<file path="src/rtl/cordic_cos_accumulator.sv">
// rtl/cordic_cos_accumulator.sv - pipelined CORDIC cosine feeding a running accumulator
// Optional macro CORDIC_ACC_SAT_EN: saturating accumulator and READ instead of wrap.
module cordic_cos_accumulator #(
    parameter int WIDTH     = 32,
    parameter int ITER      = 16,
    parameter int ACC_GUARD = 8
) (
    input  logic             clk,
    input  logic             rst,
    input  logic             clk_en,
    input  logic             start,
    input  logic [1:0]       n,
    input  logic [WIDTH-1:0] x_one,
    input  logic [WIDTH-1:0] x_two,
    output logic [WIDTH-1:0] result,
    output logic             done,
    output logic             busy
);
    localparam int ACC_W = WIDTH + ACC_GUARD;

    localparam logic [1:0] OP_CLEAR = 2'd0;
    localparam logic [1:0] OP_GO    = 2'd1;
    localparam logic [1:0] OP_READ  = 2'd2;
    localparam logic [1:0] OP_NOP   = 2'd3;

    localparam logic signed [WIDTH-1:0] P_ONE  = {2'b01, {(WIDTH-2){1'b0}}};
    localparam logic signed [WIDTH-1:0] P_MONE = {2'b11, {(WIDTH-2){1'b0}}};
    localparam logic signed [31:0]      K_Q30  = 32'sd652032874;
    localparam logic signed [31:0]      K_SH   = K_Q30 >>> (32 - WIDTH);
    localparam logic signed [WIDTH-1:0] P_K    = K_SH[WIDTH-1:0];

    // atan(2^-idx) in Q2.30, rescaled to the working width
    function automatic logic signed [WIDTH-1:0] atan_tab(input int idx);
        logic signed [31:0] q;
        logic signed [31:0] s;
        case (idx)
            0:       q = 32'sd843314857;
            1:       q = 32'sd497837829;
            2:       q = 32'sd263043837;
            3:       q = 32'sd133525159;
            4:       q = 32'sd67021687;
            5:       q = 32'sd33543516;
            6:       q = 32'sd16775851;
            7:       q = 32'sd8388437;
            8:       q = 32'sd4194283;
            9:       q = 32'sd2097149;
            10:      q = 32'sd1048576;
            default: q = (idx > 30) ? 32'sd0 : (32'sd1 <<< (30 - idx));
        endcase
        s = q >>> (32 - WIDTH);
        return s[WIDTH-1:0];
    endfunction

    logic signed [WIDTH-1:0] r_x [0:ITER];
    logic signed [WIDTH-1:0] r_y [0:ITER];
    logic signed [WIDTH-1:0] r_z [0:ITER];
    logic signed [WIDTH-1:0] w_x [1:ITER];
    logic signed [WIDTH-1:0] w_y [1:ITER];
    logic signed [WIDTH-1:0] w_z [1:ITER];
    logic [ITER:0]           r_v;
    logic                    r_vf;
    logic [WIDTH-1:0]        r_xf;

    logic [ACC_W-1:0]        r_acc;
    logic [WIDTH-1:0]        r_result;
    logic                    r_done;
    logic                    r_busy;
    logic                    r_pend;
    logic                    r_pend_read;
    logic                    r_nop;

    logic signed [WIDTH-1:0] w_ang;
    logic                    w_accept;
    logic                    w_go;
    logic                    w_empty;
    logic [ACC_W-1:0]        w_xf_ext;
    logic [ACC_W-1:0]        w_acc_next;
    logic [WIDTH-1:0]        w_read;
    logic                    w_unused;

    assign w_unused = ^{x_two, r_y[ITER], r_z[ITER]};

    assign w_ang = ($signed(x_one) > P_ONE)  ? P_ONE  :
                   ($signed(x_one) < P_MONE) ? P_MONE : $signed(x_one);

    assign w_accept = start & ~r_busy;
    assign w_go     = w_accept & (n == OP_GO);
    assign w_empty  = ~(|r_v) & ~r_vf;
    assign w_xf_ext = {{ACC_GUARD{r_xf[WIDTH-1]}}, r_xf};

`ifdef CORDIC_ACC_SAT_EN
    logic [ACC_W:0]       w_sum_wide;
    logic [ACC_W-WIDTH:0] w_hi;
    logic                 w_in_range;

    assign w_sum_wide = {r_acc[ACC_W-1], r_acc} + {w_xf_ext[ACC_W-1], w_xf_ext};
    assign w_acc_next = (w_sum_wide[ACC_W] != w_sum_wide[ACC_W-1]) ?
                        (w_sum_wide[ACC_W] ? {1'b1, {(ACC_W-1){1'b0}}} : {1'b0, {(ACC_W-1){1'b1}}}) :
                        w_sum_wide[ACC_W-1:0];
    assign w_hi       = r_acc[ACC_W-1:WIDTH-1];
    assign w_in_range = (&w_hi) | ~(|w_hi);
    assign w_read     = w_in_range ? r_acc[WIDTH-1:0] :
                        (r_acc[ACC_W-1] ? {1'b1, {(WIDTH-1){1'b0}}} : {1'b0, {(WIDTH-1){1'b1}}});
`else
    assign w_acc_next = r_acc + w_xf_ext;
    assign w_read     = r_acc[WIDTH-1:0];
`endif

    // One rotation per stage; direction follows the sign of the residual angle
    always_comb begin
        for (int i = 0; i < ITER; i++) begin
            if (!r_z[i][WIDTH-1]) begin
                w_x[i+1] = r_x[i] - (r_y[i] >>> i);
                w_y[i+1] = r_y[i] + (r_x[i] >>> i);
                w_z[i+1] = r_z[i] - atan_tab(i);
            end else begin
                w_x[i+1] = r_x[i] + (r_y[i] >>> i);
                w_y[i+1] = r_y[i] - (r_x[i] >>> i);
                w_z[i+1] = r_z[i] + atan_tab(i);
            end
        end
    end

    always_ff @(posedge clk) begin
        if (clk_en) begin
            r_x[0] <= P_K;
            r_y[0] <= '0;
            r_z[0] <= w_ang;
            for (int i = 1; i <= ITER; i++) begin
                r_x[i] <= w_x[i];
                r_y[i] <= w_y[i];
                r_z[i] <= w_z[i];
            end
            r_xf <= r_x[ITER];
        end
    end

    // Barriers complete only once every valid bit is clear, so they never meet a GO done
    always_ff @(posedge clk) begin
        if (rst) begin
            r_v         <= '0;
            r_vf        <= 1'b0;
            r_acc       <= '0;
            r_result    <= '0;
            r_done      <= 1'b0;
            r_busy      <= 1'b0;
            r_pend      <= 1'b0;
            r_pend_read <= 1'b0;
            r_nop       <= 1'b0;
        end else if (clk_en) begin
            r_v    <= {r_v[ITER-1:0], w_go};
            r_vf   <= r_v[ITER];
            r_done <= 1'b0;
            if (r_vf) begin
                r_acc    <= w_acc_next;
                r_result <= r_xf;
                r_done   <= 1'b1;
            end else if (r_pend && w_empty) begin
                r_pend <= 1'b0;
                r_busy <= 1'b0;
                r_done <= 1'b1;
                if (r_pend_read) begin
                    r_result <= w_read;
                end else begin
                    r_acc    <= '0;
                    r_result <= '0;
                end
            end else if (r_nop) begin
                r_nop    <= 1'b0;
                r_result <= '0;
                r_done   <= 1'b1;
            end
            if (w_accept) begin
                case (n)
                    OP_CLEAR, OP_READ: begin
                        r_pend      <= 1'b1;
                        r_pend_read <= (n == OP_READ);
                        r_busy      <= |r_v;
                    end
                    OP_NOP:  r_nop <= 1'b1;
                    default: ;
                endcase
            end
        end
    end

    assign result = r_result;
    assign done   = r_done & clk_en;
    assign busy   = r_busy;
endmodule

</file>
<file path="config.mk">
export PLATFORM = asap7
export DESIGN_NAME = cordic_cos_accumulator
export DESIGN_NICKNAME = d
export VERILOG_FILES = /design/src/rtl/cordic_cos_accumulator.sv
export SDC_FILE = /design/constraint.sdc
export NUM_CORES = 2
export LEC_CHECK = 0
export BUFFER_PORTS_ARGS = -buffer_cell BUFx2_ASAP7_75t_R
export CAP_MARGIN = 10
export CORE_MARGIN = 1.2
export CORE_UTILIZATION = 60
export CORNER = TC
export DETAILED_ROUTE_END_ITERATION = 10
export PLACE_DENSITY = 0.81
export SYNTH_ARGS = -nofsm -noshare
export SYNTH_HDL_FRONTEND = slang
export SYNTH_SLANG_ARGS = --single-unit
export TNS_END_PERCENT = 50
</file>
<file path="constraint.sdc">
# times in ps, capacitances in fF
create_clock -name clk -period 1045 [get_ports clk]
set_clock_uncertainty 20 [all_clocks]
set_input_delay 52.25 -clock clk [delete_from_list [all_inputs] [get_ports clk]]
set_output_delay 52.25 -clock clk [all_outputs]
set_load 2 [all_outputs]
</file>
# After elaboration in Yosys (flattened, before gate mapping)

Memories as Yosys holds them, arrays and structs flattened. A register that Yosys moved wholly into a read port is not among the register bits.
Index checks and enable logic that the tools add are counted.

Add/sub/neg operators: 96
Multiply operators: 0
Divide/modulo/power cells: 0
$lt $le $gt $ge: 2
Equal/unequal tests: 4
Shift-type cells: 0
Muxes and demuxes: 74
Bitwise logic cells: 7
Reduce and logical (&&, ||, !) cells: 9

Operator list:

| kind                                           | number |
|---|---|
| two-way mux 32 bit                             | 54 |
| two-way mux 40 bit                             | 3 |
| adder 32 x 17 -> 32 bit                        | 2 |
| adder 32 x 18 -> 32 bit                        | 2 |
| adder 32 x 19 -> 32 bit                        | 2 |
| adder 32 x 20 -> 32 bit                        | 2 |
| adder 32 x 21 -> 32 bit                        | 2 |
| adder 32 x 22 -> 32 bit                        | 2 |
| adder 32 x 22 -> 32 bit, second input constant | 2 |
| adder 32 x 23 -> 32 bit                        | 2 |
| adder 32 x 24 -> 32 bit                        | 2 |
| adder 32 x 25 -> 32 bit                        | 2 |
| adder 32 x 26 -> 32 bit                        | 2 |
| adder 32 x 27 -> 32 bit                        | 2 |
| adder 32 x 28 -> 32 bit                        | 2 |
| adder 32 x 29 -> 32 bit                        | 2 |
| adder 32 x 30 -> 32 bit                        | 2 |
| adder 32 x 31 -> 32 bit                        | 2 |
| subtractor 32 x 17 -> 32 bit                   | 2 |
| subtractor 32 x 18 -> 32 bit                   | 2 |
| subtractor 32 x 19 -> 32 bit                   | 2 |
| subtractor 32 x 20 -> 32 bit                   | 2 |
| subtractor 32 x 21 -> 32 bit                   | 2 |
| subtractor 32 x 22 -> 32 bit                   | 2 |
| other kinds (57)                               | 91 |

Flip-flop bits (word level): 95
Bits in latches: 0
Bits in writable memories: 1,632
Bits in read-only memories: 0
Input port bits: 70
Output and inout port bits: 34
Memories: 3

Memory list:

| memory | words | width | rd ports | clocked after memory_dff | write ports | RTL line | source |
|---|---|---|---|---|---|---|---|
| r_x    | 17    | 32    | 17       | 1                        | 17          | 54       | `logic signed [WIDTH-1:0] r_x [0:ITER];` |
| r_y    | 17    | 32    | 16       | 0                        | 17          | 55       | `logic signed [WIDTH-1:0] r_y [0:ITER];` |
| r_z    | 17    | 32    | 16       | 0                        | 17          | 56       | `logic signed [WIDTH-1:0] r_z [0:ITER];` |

# Depth between registers and ports, before layout

Word-level depth: 8
Depth in mapped cells: 23

# Worst setup path after synthesis

Ideal clock, no wire load.

Path type: reg2reg
Start point: memory r_z[2][31] (netlist: r_z[0][95])
End point: memory r_x[3][19]
Arrival: 734.5 ps
Required time: 1,005.0 ps
Path slack: 270.5 ps
Cell stages (with the launch flop): 24
Path buffers: 8
Path through: DFFHQNx1 BUFx2 BUFx2 BUFx2 BUFx2 BUFx2 BUFx2 BUFx2 BUFx2 AND2x2 XNOR2x2 FAx1 INVx1 FAx1 OA31x2 OA33x2 MAJx2 AO21x1 OA211x2 OA21x2 OA21x2 OA21x2 XNOR2x2 AO21x1

RTL lines:

| element     | RTL line |
|---|---|
| from (decl) | 56 |
| to (decl)   | 54 |

==> impl_metrics.env <==
export IMPL_status="complete, but fails checks"
export IMPL_violations="max-slew violations"
export IMPL_firstDrtPassIters=5
export IMPL_core_sq_um=3580
export IMPL_cpLargestDelayFamily="compound AO/OA/AOI/OAI gates"
export IMPL_clock_path_buffers=4
export IMPL_crit_chain="INVx2 -> FAx1 -> INVx1 -> OR4x1 -> OA21x2 -> AO32x1 -> AO221x1 -> OA31x2 -> OR3x1 -> OA211x2 -> AO21x1 -> OA211x2 -> OR4x1 -> OA211x2"
export IMPL_cts_sinks=1384
export IMPL_post_route_period_util=0.723
export IMPL_critPathKind="reg -> reg"
export IMPL_synth_top_flop_cell="DFFHQNx1"
export IMPL_synthArstFlopShare=0
export IMPL_maxSlewViolCount=80
export IMPL_first_global_vias=136000
export IMPL_gp_congestion=0.621
export IMPL_post_layout_nonfiller_instances=17600
export IMPL_rsz0062_at_grt="false"
export IMPL_ys_seq_elements=1384
export IMPL_grt_use_total=0.132
export IMPL_final_common_cell="XNOR2x2"
export IMPL_io_pins=104
export IMPL_grt_overflow=0
export IMPL_rows=221
export IMPL_worst_slew_pin_transition_ps=349
export IMPL_syn_instance_count=17900
export IMPL_finalWirelength_mm=45.2
export IMPL_grt_max_degree=141
export IMPL_insertion_delay_ps=128
export IMPL_htreeDepth=3
export IMPL_dieArea_sq_um=3900
export IMPL_clk_pin_slew_ps=20
export IMPL_multi_input_area_sq_um=1610
export IMPL_cp_required_ps=1139
export IMPL_detail_route_antenna_nets=0
export IMPL_cpMostUsedCell="OA211x2"
export IMPL_drc=0
export IMPL_arrival_ps=850
export IMPL_final_cell_mix="XNOR2x2 (1869), AO21x1 (1590), OA21x2 (1568)"
export IMPL_seqCellArea_sq_um=404
export IMPL_num_antenna_cells=0
export IMPL_cts_root_buf="BUFx16f"
export IMPL_rr_startpoint="r_z[0][95]"
export IMPL_synth_avg_cell_area_sq_um=0.121
export IMPL_cts_buffers=89
export IMPL_crit_fanout=37
export IMPL_slowest_delay_ps=115
export IMPL_startpoint_type="flip-flop"
export IMPL_cts_resized=0
export IMPL_yosys_area_top_type="DFFHQNx1"
export IMPL_worstReg2RegEnd="r_z[0][126]"
export IMPL_synthTopCellsByArea="DFFHQNx1 (19%), XNOR2x2 (14%), OA21x2 (7.4%), AO21x1 (6.4%), NAND2x1 (5.2%)"
export IMPL_setup_viol=0
export IMPL_fin_nets=17000
export IMPL_syn_num_nets=18000
export IMPL_holdPathEnd="r_z[0][6]"
export IMPL_initial_utilization=0.605
export IMPL_fill_cells=18500
export IMPL_dr_wl_m4_mm=3.49
export IMPL_cts_tree="done"
export IMPL_die_w_um=62.5
export IMPL_post_dp_hpwl_mm=34.2
export IMPL_drive_gt1_frac=0.434
export IMPL_drv_cap=0
export IMPL_reg2reg_slack_ps=289
export IMPL_relSlewSlack=-0.0911
export IMPL_synth_seq_area_share=0.186
export IMPL_crit_path_end_kind="flip-flop"
export IMPL_syn2layout_area_growth_pct=-0.259
export IMPL_worstHoldPathType="in -> reg"
export IMPL_fmax_mhz=1320
export IMPL_vias=155000
export IMPL_crit_slowest_cell="DFFHQNx3"
export IMPL_final_hold_violation_count=0
export IMPL_drt_vias_per_instance=8.76
export IMPL_synthesis_area_sq_um=2170
export IMPL_yosysWarnings=1
export IMPL_crit_buf_inv=2
export IMPL_netlist_area_leader_share=0.186
export IMPL_route_layer_m2_wl_mm=16.0
export IMPL_dr_wl_m3_mm=24.4
export IMPL_period_minus_slack_ps=756
export IMPL_wl_per_cell_um=2.56
export IMPL_synth_cell_types=48
export IMPL_grt_pass1_wl_mm=69.4
export IMPL_placed_cells=17300
export IMPL_min_from="x_one[6]"
export IMPL_fin_setup_tns_ps=0
export IMPL_whs_path_depth=8
export IMPL_die_h_um=62.5
export IMPL_cts_setup_buffers=0
export IMPL_io_buffers=71
export IMPL_r2r_cells=14
export IMPL_drt_iter0_markers=3820
-- how the worst max path moves through the flow --
stage | from | to | slack [ps] | cells after the start
3_3_place_gp | r_z[0][255] | r_x[8][23] | 309 | 13
3_5_place_dp | r_z[0][255] | r_x[8][23] | 306 | 13
6_report | r_z[0][95] | r_z[0][126] | 289 | 14
2_1_floorplan | r_z[0][95] | r_x[3][19] | 270 | 23
4_1_cts | r_z[0][95] | r_z[0][126] | 313 | 14
5_1_grt | r_z[0][95] | r_z[0][126] | 272 | 14
-- cell type report --
type,count,share of cell area
clock inverter,43,0.00323
inverter,958,0.0196
clock buffer,117,0.0208
timing repair buffer,381,0.0146
tap,665,0.00898
sequential,1384,0.187
multi-input combinational,14100,0.746
-- cells in the mapped netlist (171+ instances only) --
library cell and n:
BUFx2 1394, OR4x1 272, XNOR2x2 1869, AOI21x1 253, INVx1 951, MAJx2 400, OA211x2 387, AND3x1 615
AO31x2 171, NOR2x1 915, AO21x1 1590, XOR2x2 661, AND4x1 456, NAND2x1 1283, AND2x2 769, OAI21x1 321
DFFHQNx1 1384, OR3x1 586, OR2x2 656, OA21x2 1568
-- per-stage QoR --
| stage | cell area, sq um | setup WS [ps] | hold slack, ps | util |
|---|---|---|---|---|
| 3_5_place_dp | 2090 | 306 | 30.8 | 0.584 |
| 5_1_grt | 2160 | 272 | 14.1 | 0.603 |
| 4_1_cts | 2160 | 313 | 0.165 | 0.603 |
| 3_3_place_gp | 2090 | 309 | 30.2 | 0.584 |
| 6_report | 2160 | 289 | 26.5 | 0.603 |
| 2_1_floorplan | 2170 | 270 | 29.2 | - |
-- registers in the layout, indices dropped and copies added (netlist names) --
signal	flops
r_x	455
r_y	409
r_z	401
r_acc	32
r_xf	32
result	32
r_v	17
busy	1
r_done	1
r_nop	1
r_pend	1
r_pend_read	1
r_vf	1
-- timing repair --
| item | 4_1_cts | 5_1_grt |
|---|---|---|
| endpoints found under the hold margin | 125 | 0 |
| endpoints found under the setup margin | 0 | 0 |
| hold buffers | 228 | 0 |
-- per-layer routing --
layer / GRT usage / up-vias / share of wire
M2: 0.292 / 85700 / 0.35
M7: 0.000957 / - / 0.00082
M1: - / 60200 / -
M4: 0.0142 / 709 / 0.077
M6: 0 / 6 / 0.000022
M5: 0.0235 / 10 / 0.027
M3: 0.303 / 7992 / 0.54
-- tightest hold or removal path, delay by kind of cell --
family,cells,cell delay (ps)
compound gates,1,18
buf+inv,7,119
-- logic make-up after synthesis --
logic type               count (synthesis)  synth area share
buffers and inverters                 2426            0.0697
AND/OR/NAND/NOR                       5989             0.257
AO/OA/AOI/OAI                         5108             0.269
adder cells (fa/ha/maj)                450            0.0290
XOR/XNOR                              2554             0.189
flip-flops                            1384             0.186
Power is not shown: default switching activity piles up to over one toggle a cycle in this logic, so the estimate is an artifact.
